[src/rtl/uart_packetizer_framed.sv]
// uart_packetizer_framed: byte FIFO feeding a framed-packet UART transmitter.
// Packet on the wire: SOF_BYTE, LEN, LEN payload bytes, XOR(LEN, payload).
// Each byte is sent as 8N1, LSB first. Define UART_PARITY_EN to add an
// even-parity bit after data bit 7 (8E1 frames).
module uart_packetizer_framed #(
    parameter int         DEPTH        = 16,
    parameter int         MAX_LEN      = 8,
    parameter int         CLKS_PER_BIT = 868,
    parameter logic [7:0] SOF_BYTE     = 8'hA5
) (
    input  logic                   clk,
    input  logic                   rst,
    input  logic [7:0]             data_in,
    input  logic                   data_valid,
    output logic                   data_ready,
    input  logic                   flush,
    output logic                   serial_out,
    output logic                   tx_busy,
    output logic                   pkt_done,
    output logic [$clog2(DEPTH):0] fifo_level
);
    localparam int AW = $clog2(DEPTH);
    localparam int LW = AW + 1;
    localparam int CW = (CLKS_PER_BIT > 1) ? $clog2(CLKS_PER_BIT) : 1;
`ifdef UART_PARITY_EN
    localparam int NBITS = 11;
`else
    localparam int NBITS = 10;
`endif
    // shift register holds everything after the start bit
    localparam int SW = NBITS - 1;

    typedef enum logic [2:0] {IDLE, SOF, LEN, PAY, CSUM, DONE} state_t;

    logic [7:0]    mem_q [DEPTH];
    logic [AW-1:0] wr_ptr_q, wr_ptr_d, rd_ptr_q, rd_ptr_d;
    logic [LW-1:0] lvl_q, lvl_d;
    logic          wr_en, pop;
    logic [7:0]    head;

    state_t        state_q, state_d;
    logic [7:0]    len_q, len_d, rem_q, rem_d, csum_q, csum_d;
    logic [CW-1:0] cnt_q, cnt_d;
    logic [3:0]    bit_q, bit_d;
    logic [SW-1:0] shift_q, shift_d;
    logic          active_q, active_d, serial_q, serial_d;
    logic          busy_q, busy_d, done_q, done_d, pend_q, pend_d;
    logic          start, frame_end, load;
    logic [7:0]    load_byte;

    assign data_ready = (lvl_q != LW'(DEPTH));
    assign wr_en      = data_valid && data_ready;
    assign head       = mem_q[rd_ptr_q];
    assign fifo_level = lvl_q;
    assign serial_out = serial_q;
    assign tx_busy    = busy_q;
    assign pkt_done   = done_q;

    // FIFO storage: written from the input port only, no reset needed
    always_ff @(posedge clk) begin
        if (wr_en) mem_q[wr_ptr_q] <= data_in;
    end

    // FIFO pointers wrap naturally since DEPTH is a power of two
    always_comb begin
        wr_ptr_d = wr_ptr_q + AW'(wr_en);
        rd_ptr_d = rd_ptr_q + AW'(pop);
        lvl_d    = lvl_q + LW'(wr_en) - LW'(pop);
    end

    // Bit timer, flush latch and packet sequencing
    always_comb begin
        state_d   = state_q;
        len_d     = len_q;
        rem_d     = rem_q;
        csum_d    = csum_q;
        cnt_d     = cnt_q;
        bit_d     = bit_q;
        shift_d   = shift_q;
        active_d  = active_q;
        serial_d  = serial_q;
        busy_d    = busy_q;
        done_d    = 1'b0;
        pend_d    = pend_q;
        pop       = 1'b0;
        load      = 1'b0;
        load_byte = 8'h00;
        start     = (state_q == IDLE) &&
                    ((lvl_q >= LW'(MAX_LEN)) || (pend_q && lvl_q != '0));
        frame_end = active_q && (cnt_q == CW'(CLKS_PER_BIT - 1)) &&
                    (bit_q == 4'(NBITS - 1));

        // advance the current frame; the line returns high after the stop bit
        if (active_q) begin
            if (cnt_q == CW'(CLKS_PER_BIT - 1)) begin
                cnt_d = '0;
                if (bit_q == 4'(NBITS - 1)) begin
                    active_d = 1'b0;
                    serial_d = 1'b1;
                end else begin
                    bit_d    = bit_q + 4'd1;
                    serial_d = shift_q[0];
                    shift_d  = shift_q >> 1;
                end
            end else begin
                cnt_d = cnt_q + CW'(1);
            end
        end

        // an idle flush with nothing buffered is dropped so no empty packet follows
        if (flush) pend_d = !(state_q == IDLE && lvl_q == '0);
        if (start) pend_d = 1'b0;

        // a new frame is loaded on the stop bit's last cycle so bytes run back-to-back
        case (state_q)
            IDLE: if (start) begin
                state_d = SOF;
                len_d   = (lvl_q >= LW'(MAX_LEN)) ? 8'(MAX_LEN) : 8'(lvl_q);
                csum_d  = 8'h00;
                busy_d  = 1'b1;
            end
            SOF: if (!active_q) begin
                load      = 1'b1;
                load_byte = SOF_BYTE;
            end else if (frame_end) begin
                load      = 1'b1;
                load_byte = len_q;
                csum_d    = csum_q ^ len_q;
                state_d   = LEN;
            end
            LEN: if (frame_end) begin
                load      = 1'b1;
                load_byte = head;
                pop       = 1'b1;
                csum_d    = csum_q ^ head;
                rem_d     = len_q - 8'd1;
                state_d   = PAY;
            end
            PAY: if (frame_end) begin
                load = 1'b1;
                if (rem_q != 8'd0) begin
                    load_byte = head;
                    pop       = 1'b1;
                    csum_d    = csum_q ^ head;
                    rem_d     = rem_q - 8'd1;
                end else begin
                    load_byte = csum_q;
                    state_d   = CSUM;
                end
            end
            CSUM: if (frame_end) begin
                state_d = DONE;
                busy_d  = 1'b0;
                done_d  = 1'b1;
            end
            DONE:    state_d = IDLE;
            default: state_d = IDLE;
        endcase

        // frame = start bit on the line now, rest queued LSB first
        if (load) begin
`ifdef UART_PARITY_EN
            shift_d = {1'b1, ^load_byte, load_byte};
`else
            shift_d = {1'b1, load_byte};
`endif
            serial_d = 1'b0;
            cnt_d    = '0;
            bit_d    = '0;
            active_d = 1'b1;
        end
    end

    // State registers; reset aborts any frame and forces the line high
    always_ff @(posedge clk or negedge rst) begin
        if (!rst) begin
            wr_ptr_q <= '0;
            rd_ptr_q <= '0;
            lvl_q    <= '0;
            state_q  <= IDLE;
            len_q    <= 8'h00;
            rem_q    <= 8'h00;
            csum_q   <= 8'h00;
            cnt_q    <= '0;
            bit_q    <= '0;
            shift_q  <= '1;
            active_q <= 1'b0;
            serial_q <= 1'b1;
            busy_q   <= 1'b0;
            done_q   <= 1'b0;
            pend_q   <= 1'b0;
        end else begin
            wr_ptr_q <= wr_ptr_d;
            rd_ptr_q <= rd_ptr_d;
            lvl_q    <= lvl_d;
            state_q  <= state_d;
            len_q    <= len_d;
            rem_q    <= rem_d;
            csum_q   <= csum_d;
            cnt_q    <= cnt_d;
            bit_q    <= bit_d;
            shift_q  <= shift_d;
            active_q <= active_d;
            serial_q <= serial_d;
            busy_q   <= busy_d;
            done_q   <= done_d;
            pend_q   <= pend_d;
        end
    end
endmodule

[config.mk]
export PLATFORM = asap7
export DESIGN_NAME = uart_packetizer_framed
export DESIGN_NICKNAME = d
export VERILOG_FILES = /design/src/rtl/uart_packetizer_framed.sv
export SDC_FILE = /design/constraint.sdc
export NUM_CORES = 1
export LEC_CHECK = 0
export ABC_AREA = 1
export BUFFER_PORTS_ARGS = -buffer_cell BUFx2_ASAP7_75t_R
export CORE_MARGIN = 1
export CORE_UTILIZATION = 53
export CORNER = BC
export DETAILED_ROUTE_END_ITERATION = 6
export GPL_TIMING_DRIVEN = 1
export MAX_ROUTING_LAYER = M5
export PLACE_DENSITY_LB_ADDON = 0.08
export SLEW_MARGIN = 20
export SYNTH_ARGS = -nofsm -noshare
export SYNTH_HDL_FRONTEND = slang
export SYNTH_SLANG_ARGS = --single-unit
[constraint.sdc]
# times in ps, capacitances in fF
create_clock -name clk -period 800 [get_ports clk]
set_input_delay 40 -clock clk [delete_from_list [all_inputs] [get_ports clk]]
set_output_delay 40 -clock clk [all_outputs]
set_load 2 [all_outputs]
==> metrics, run 1 <==
clk slew on worst S/H paths=around 16 ps; M3 WL post-DR=about 1600 um; Yosys warning total=1; Total Routing Usage GR=13.3%; GRT Residual Overflow=0; PostCTS Resize Cnt=0; vias in the first global route=between 9,000 and 10,000; CTS root buf=BUFx4; Max-Cap Viols=0; Worst Max-Slew Pin Slew=between 200 and 300 ps; WHS=between 7 and 8 ps; Final period util=47.9%; CP Launch Type=flop; final setup vio count=0; Antenna diodes=0; HP Class=primary input to async pin; M2 Wirelength=between 1000 and 1500 um; 1st-pass router iterations=3; Slew Viols, Final=0; Die Height=about 20 um; wirelength, routed=3120 um; Area Growth Syn to Fin=6.43%; Residual DRC=0; Yosys reg bits=between 150 and 200; Skew-Pair Late Insertion Delay=67 ps; core area=302 um2; post-synthesis sequential area ratio=about 38%; post-synthesis adder-cell area fraction=0.125%; Die Width=19.6 um; cts bufs inserted=17; WL M4=about 150 um; commonest register cell after synthesis=DFFHQNx1; PD cells=around 8500 mW/mm2; vias per cell=6.93; Fin Setup TNS=0 ps; Wirelength per Cell=between 2 and 2.5 um; Starting Density=54.1%; XOR/XNOR share of the synthesized area=under 10%; Nets=~1,300; Die ar.=between 300 and 400 um2; Compound-Gate Fraction of Synth Area=25.6%; io pins=21; Mapped Area=about 160 um2; Synth cell types=40; DP HPWL=roughly 2200 um; maximum root-to-sink buffer count=2; global-route wire length before repair=4960 um; CTS tree=done; DR iter-0 viols=a little under 200; Placement Rows=64; WP data required=~850 ps; Simple-Gate Fraction of Synth Area=between 20 and 30%; unrepaired setup endpoints after global routing=no; final hold vios=0; DRT antenna net count=0; Syn Inst Count=1,272; CTS H-tree lvls=4; CP Max Fanout=21; fmax=~2600 MHz; slew margin rel.=~15%; VDD IR max=about 3000 uV; Leak=about 100 nW; share of cells above drive strength 1=between 10% and 20%; largest net degree at the start of global routing=between 80 and 90; Final GP Congestion=between 0.5 and 0.6; clk_skew=about 6.3 ps; min Tclk post-route=about 380 ps; outcome=complete, no violations; Post-synth ARST share=about 33%; syn_area_per_cell=0.129 um2; TritonCTS Sinks=192; via count=approximately 10,000; Worst Path Arrival=435 ps; largest family of logic cells by synthesized area=simple AND/OR/NAND/NOR gates; critical path type=flop to flop; I/O Buffers=20; endpoint type of the worst setup path=flop
## critical path, cell delays in order (launching register included)
cell         delay (ps)
DFFASRHQNx1         120
INVx1               126
AOI21x1              32
AOI21x1              14
NAND2x1              20
NAND2x1               9
XOR2x2               25
NAND2x1               7
NAND2x1               8
## report_power, final
part	total (mW)	internal (mW)	switching [mW]
sequential	0.645	0.561	0.0834
combinational	0.503	0.251	0.252
clock	0.325	0.163	0.162
## path summary, 6_finish.rpt
| path | start | endpoint | slack, ps | cells after the start |
|---|---|---|---|---|
| max | rd_ptr_q[2]$_DFF_PN0_ | csum_q[4]$_DFFE_PN0P_ | 417 | 8 |
| min | rst | cnt_q[3]$_DFFE_PN0P_ | 7 | 3 |
| max reg2reg | rd_ptr_q[2]$_DFF_PN0_ | csum_q[4]$_DFFE_PN0P_ | 417 | 8 |
| min reg2reg | tx_busy$_DFFE_PN0P_ | tx_busy$_DFFE_PN0P_ | 38 | 1 |
| max in group asynchronous | rst | shift_q[0]$_DFFE_PN1P_ | 684 | 4 |
| min in group clk | data_valid | wr_ptr_q[1]$_DFF_PN0_ | 8 | 3 |
## registers in the layout (all words and copies together), names as in the netlist
register    cells
bit_q           4
tx_busy         1
mem_q         128
state_q         3
serial_out      1
pend_q          1
pkt_done        1
shift_q         9
rd_ptr_q        4
active_q        1
rem_q           8
cnt_q          10
wr_ptr_q        4
csum_q          8
len_q           4
fifo_level      5
## cells by family after synthesis
family	after synthesis
DFF	192
adders and majority gates	1
other	1
buffers and inverters	224
AOI/OAI and AO/OA	394
xor gates and xnor gates	27
and+or+nand+nor	433
## per-stage QoR
step | cells | worst slack (ps) | power [mW] | util, % | cell area, um2
after floorplan | 1335 | 489 | 1.11 | - | 166
after global placement | 1428 | 421 | 1.16 | 55.0 | 166
after detailed placement | 1428 | 419 | 1.16 | 55.0 | 166
after CTS | 1471 | 414 | 1.48 | 57.6 | 174
after global routing | 1472 | 402 | 1.52 | 57.6 | 174
final | 1472 | 417 | 1.47 | 57.6 | 174
## routing by layer
layer / up-vias / track usage, % / share of wire, %
M5: 0 / 1.66 / 1.4
M7: - / - / 0
M2: 5767 / 24.4 / 42
M4: 35 / 1.95 / 4.8
M6: 0 / - / 0
M3: 297 / 21.7 / 52
M1: 4098 / - / -
## layout by cell type (no fill, tap or decap), types with 2 or more instances in the layout
cell type	n
DFFASRHQNx1	64
OR2x2	3
AO22x1	2
NOR2x2	13
AND2x2	22
BUFx10	16
OA211x2	2
INVx2	5
NAND3x1	13
INVx5	3
TIEHIx1	64
AOI21x1	97
NOR3x2	3
BUFx3	3
INVx1	154
NAND2x1	214
OR4x1	3
XOR2x1	2
XNOR2x2	3
NOR3x1	4
NOR2x1	117
CKINVDCx6p67	3
INVx3	3
CKINVDCx10	2
OAI21x1	92
XOR2x2	22
NAND2x2	20
AOI211x1	4
DFFHQNx1	128
AO21x1	106
AND3x4	3
AND3x1	14
INVx6	2
OA21x2	89
BUFx2	32
INVx4	3
## final cells by class
class / instances / area, um2
fillers: 1661 / 128
multi-input cells: 855 / 88.8
flip-flops and latches: 192 / 61.6
inverters: 165 / 7.51
clock buffers: 20 / 4.16
well taps: 128 / 3.73
clock inverters: 12 / 2.93
tie cells: 64 / 2.80
repair buffers: 36 / 2.74
## repair_timing
item,4_1_cts,5_1_grt
hold endpoints to repair,68,2
hold buffers,11,1
setup buffers,0,0
## cell usage after synthesis (14+ instances only)
| cell type | n | area (um2) |
|---|---|---|
| NAND2x1 | 214 | 18.7 |
| INVx1 | 155 | 6.78 |
| DFFHQNx1 | 128 | 37.3 |
| NOR2x1 | 117 | 10.2 |
| AO21x1 | 106 | 9.27 |
| AOI21x1 | 97 | 11.3 |
| OAI21x1 | 92 | 10.7 |
| OA21x2 | 89 | 9.08 |
| DFFASRHQNx1 | 64 | 24.3 |
| BUFx2 | 26 | 1.90 |
| AND2x2 | 22 | 1.92 |
| XOR2x2 | 22 | 3.53 |
| NAND2x2 | 20 | 2.92 |
| BUFx6f | 17 | 2.48 |
| BUFx3 | 15 | 1.31 |
| AND3x1 | 14 | 1.22 |
Note: power is estimated with default switching activity, not from simulation.
==> inputs of run 2 (changes only) <==
ABC_AREA = 0   (was 1)
clock period = 390 ps   (was 800 ps; I/O delays follow)
==> run 2 against run 1 <==
The run now ends with hold timing unresolved. Synthesized cell count shrank 17%. Die area shrank 11%. Critical path depth grew 3. Synthesized area shrank 13%. Worst setup slack lost 370 ps. Maximum frequency grew 13%. Highest routed layer unchanged.
==> metrics, run 2 <==
endpoint type of the worst setup path=flop; Compound-Gate Fraction of Synth Area=24.0% (-1.5 points); WHS=-1.50 ps (-8.86 ps); most numerous cell in the Yosys netlist=NAND2x1; Leak=93.0 nW (-6.7%); R2R Path Start=cnt_q[5]$_DFFE_PN0P_; multi-input logic area=73.0 um2 (-18%); I/O Buffers=20 (unchanged); XOR/XNOR share of the synthesized area=2.83% (+0.16 points); clk slew on worst S/H paths=15 ps (about the same); PostCTS Resize Cnt=0 (unchanged); DR iter-0 viols=238 (+20%); reg2reg setup slack=50 ps (-367 ps); critical path's most frequent cell=NOR2x1; Total Routing Usage GR=13.1% (-0.24 points); Net Sw Frac=31.2% (-2.6 points); Skew-Pair Late Insertion Delay=66 ps (about the same); worst r2r path cells=11 (+3); DP HPWL=1840 um (-16%); Yosys warning total=1 (unchanged); PnR worst setup slack=49.8 ps (-367 ps); share of cells above drive strength 1=32.1% (+13 points); commonest non-fill, non-tap cell in the layout=NAND2x1; Yosys reg bits=192 (unchanged); hold buffer count at CTS=25 (+14); Biggest register=mem_q; final setup vio count=0 (unchanged); clk_skew=6.01 ps (-0.262 ps); Final period util=87.2% (+39 points); HP Class=primary input to async pin; io pins=21 (unchanged); CTS H-tree lvls=4 (unchanged); unrepaired setup endpoints after global routing=no; Die ar.=339 um2 (-11%); clock share of power=21.1% (-1.0 points); Placement Rows=60 (-6.3%); Nets=1,142 (-15%); Cell Chain, Critical Path=OR5x1 > OR4x1 > NOR2x1 > AND3x1 > XNOR2x2 > NOR2x1 > FAx1 > OR3x1 > NOR2x1 > AO21x1 > XNOR2x2; failing checks=hold timing; Logic pwr share=34.0% (-0.2 points); DRT antenna net count=0 (unchanged); post-synthesis sequential area ratio=43.1% (+5.5 points); Reg power frac=44.9% (+1.1 points); Syn Inst Count=1,061 (-17%); core area=265 um2 (-12%); post-synthesis adder-cell area fraction=0.143% (+0.018 points); filler cell count=1,369 (-18%); largest family of logic cells by synthesized area=simple AND/OR/NAND/NOR gates; VDD IR max=4670 uV (+55%); Die Height=18.4 um (-5.9%); TritonCTS Sinks=192 (unchanged); Die Width=18.4 um (-5.9%); post-synth top area cell=DFFHQNx1; cts bufs inserted=17 (unchanged); Simple-Gate Fraction of Synth Area=24.1% (-1.8 points); via count=9,514 (-6.7%); WP data required=439 ps (-413 ps); Yosys top cell area share=26.1% (+3.3 points); Synth top cells by count=NAND2x1, DFFHQNx1, OA21x2, AO21x1, AND2x2; Post-synth ARST share=33.3% (unchanged); CP Max Fanout=8 (-62%); CP max stage cell=DFFASRHQNx1; # Post-CTS Setup Buffers=0 (unchanged); CP Launch Type=flop; CTS tree=done; Final GP Congestion=0.639 (+7.2%); Fin Setup TNS=0 ps (unchanged); maximum root-to-sink buffer count=2 (unchanged); Starting Density=53.9% (-0.25 points); Area contributors post-synth=DFFHQNx1, DFFASRHQNx1, NAND2x1, OA21x2, AO21x1; Mapped Area=143 um2 (-13%); Area Growth Syn to Fin=8.22%; CTS root buf=BUFx4; Antenna diodes=0 (unchanged); outcome=finished with violations; max reg flops=128 (unchanged); Worst Max-Slew Pin Slew=196 ps (-74.0 ps); Crit path largest cell delay=57 ps (-69 ps); reg2reg end=fifo_level[4]$_DFF_PN0_; commonest register cell after synthesis=DFFHQNx1; PD cells=18,800 mW/mm2 (+120%); Max-Cap Viols=0 (unchanged); Residual DRC=0 (unchanged); syn_area_per_cell=0.135 um2 (+4.6%); total power=2.91 mW (+98%); final hold vios=2 (+2); largest registers=mem_q: 128 flops, cnt_q: 10 flops, shift_q: 9 flops; slew margin rel.=38.6% (+23 points); Sw Pwr=907 uW (+82%); critical path type=flop to flop; Slew Viols, Final=0 (unchanged); largest net degree at the start of global routing=69 (-16%); 1st-pass router iterations=4 (+1); Worst Path Arrival=389 ps (-46 ps); wirelength, routed=2800 um (-10%); vias per cell=7.54 (+8.8%); Internal Dissipation=2.00 mW (+110%); GRT Residual Overflow=0 (unchanged); vias in the first global route=8,447 (-8.1%); min Tclk post-route=340 ps (-43.0 ps); Synth cell types=41 (+2.5%); fmax=2940 MHz (+13%); Wirelength per Cell=2.22 um (+4.5%); pre-CTS setup slack=54.7 ps (-364 ps); global-route wire length before repair=4430 um (-11%); Sequential Area=61.6 um2 (unchanged); most frequent cells in the layout=NAND2x1, DFFHQNx1, OA21x2
==> run 2: cell types whose count changed in the layout (fill, tap and decap cells not counted), moves of 18 or more <==
cell,change
NAND2x1,-50
OA211x2,+26
OA21x2,+38
INVx1,-94
NAND2x2,-19
OR2x2,+18
AND2x2,+51
AOI21x1,-85
NOR2x1,-104
OR3x1,+39
XOR2x2,-18
AND3x1,+24
OAI21x1,-70
==> run 2: cell families (layout without fill, tap and decap cells) <==
kind of cell | after synthesis | count (layout)
simple gates | 384 | 384
compound gates | 327 | 327
flops | 192 | 192
buf+inv | 131 | 149
xor+xnor | 25 | 25
fa+ha+maj | 1 | 1
other cells | 1 | 64
==> run 2: worst max-delay path, delay by kind of cell (launching register included) <==
kind	cells	cell delay (ps)
AND/OR/NAND/NOR	7	179
adder cells (fa/ha/maj)	1	23
AO/OA/AOI/OAI	1	13
XOR/XNOR	2	50
flip-flops	1	57
==> run 2: layout make-up <==
type / instances / share of cell area, %
repair buffers: 56 / 2.77
well taps: 120 / 2.26
flip-flops and latches: 192 / 39.8
tie cells: 64 / 1.81
multi-input cells: 737 / 47.2
inverters: 61 / 1.74
clock buffers: 19 / 2.27
clock inverters: 13 / 2.07
==> run 2: metrics by stage <==
stage	instance area (um2)	instances	util (%)	hold WS (ps)
floorplan	146	1124	-	-6.29
global placement	146	1204	55.1	38.6
detailed placement	146	1204	55.1	38.7
CTS	155	1261	58.3	1.30
global route	155	1262	58.3	0.657
finish	155	1262	58.3	-1.50
==> run 2: routing by layer <==
layer	vias up	wire length [um]	global-route usage, %
M1	3682	-	-
M2	5397	1120	23.7
M3	398	1470	21.5
M4	37	174	1.88
M5	0	32	1.68
M6	0	0	-
M7	-	0	-
==> run 2: how the worst max path moves through the flow <==
stage | start | endpoint | slack [ps] | cells after the start
floorplan | active_q$_DFF_PN0_ | fifo_level[4]$_DFF_PN0_ | 64 | 14
global placement | cnt_q[5]$_DFFE_PN0P_ | fifo_level[4]$_DFF_PN0_ | 59 | 11
detailed placement | cnt_q[5]$_DFFE_PN0P_ | fifo_level[4]$_DFF_PN0_ | 55 | 11
CTS | cnt_q[5]$_DFFE_PN0P_ | fifo_level[4]$_DFF_PN0_ | 51 | 11
global route | cnt_q[5]$_DFFE_PN0P_ | fifo_level[4]$_DFF_PN0_ | 39 | 11
finish | cnt_q[5]$_DFFE_PN0P_ | fifo_level[4]$_DFF_PN0_ | 50 | 11
==> run 2: power by group through the flow <==
stage / Clock [mW] / Combinational, mW / Sequential [mW]
2_1_floorplan: 0 / 0.929 / 1.30
3_3_place_gp: 0 / 0.973 / 1.33
3_5_place_dp: 0 / 0.979 / 1.33
4_1_cts: 0.618 / 0.989 / 1.31
5_1_grt: 0.641 / 1.03 / 1.32
6_report: 0.614 / 0.990 / 1.31
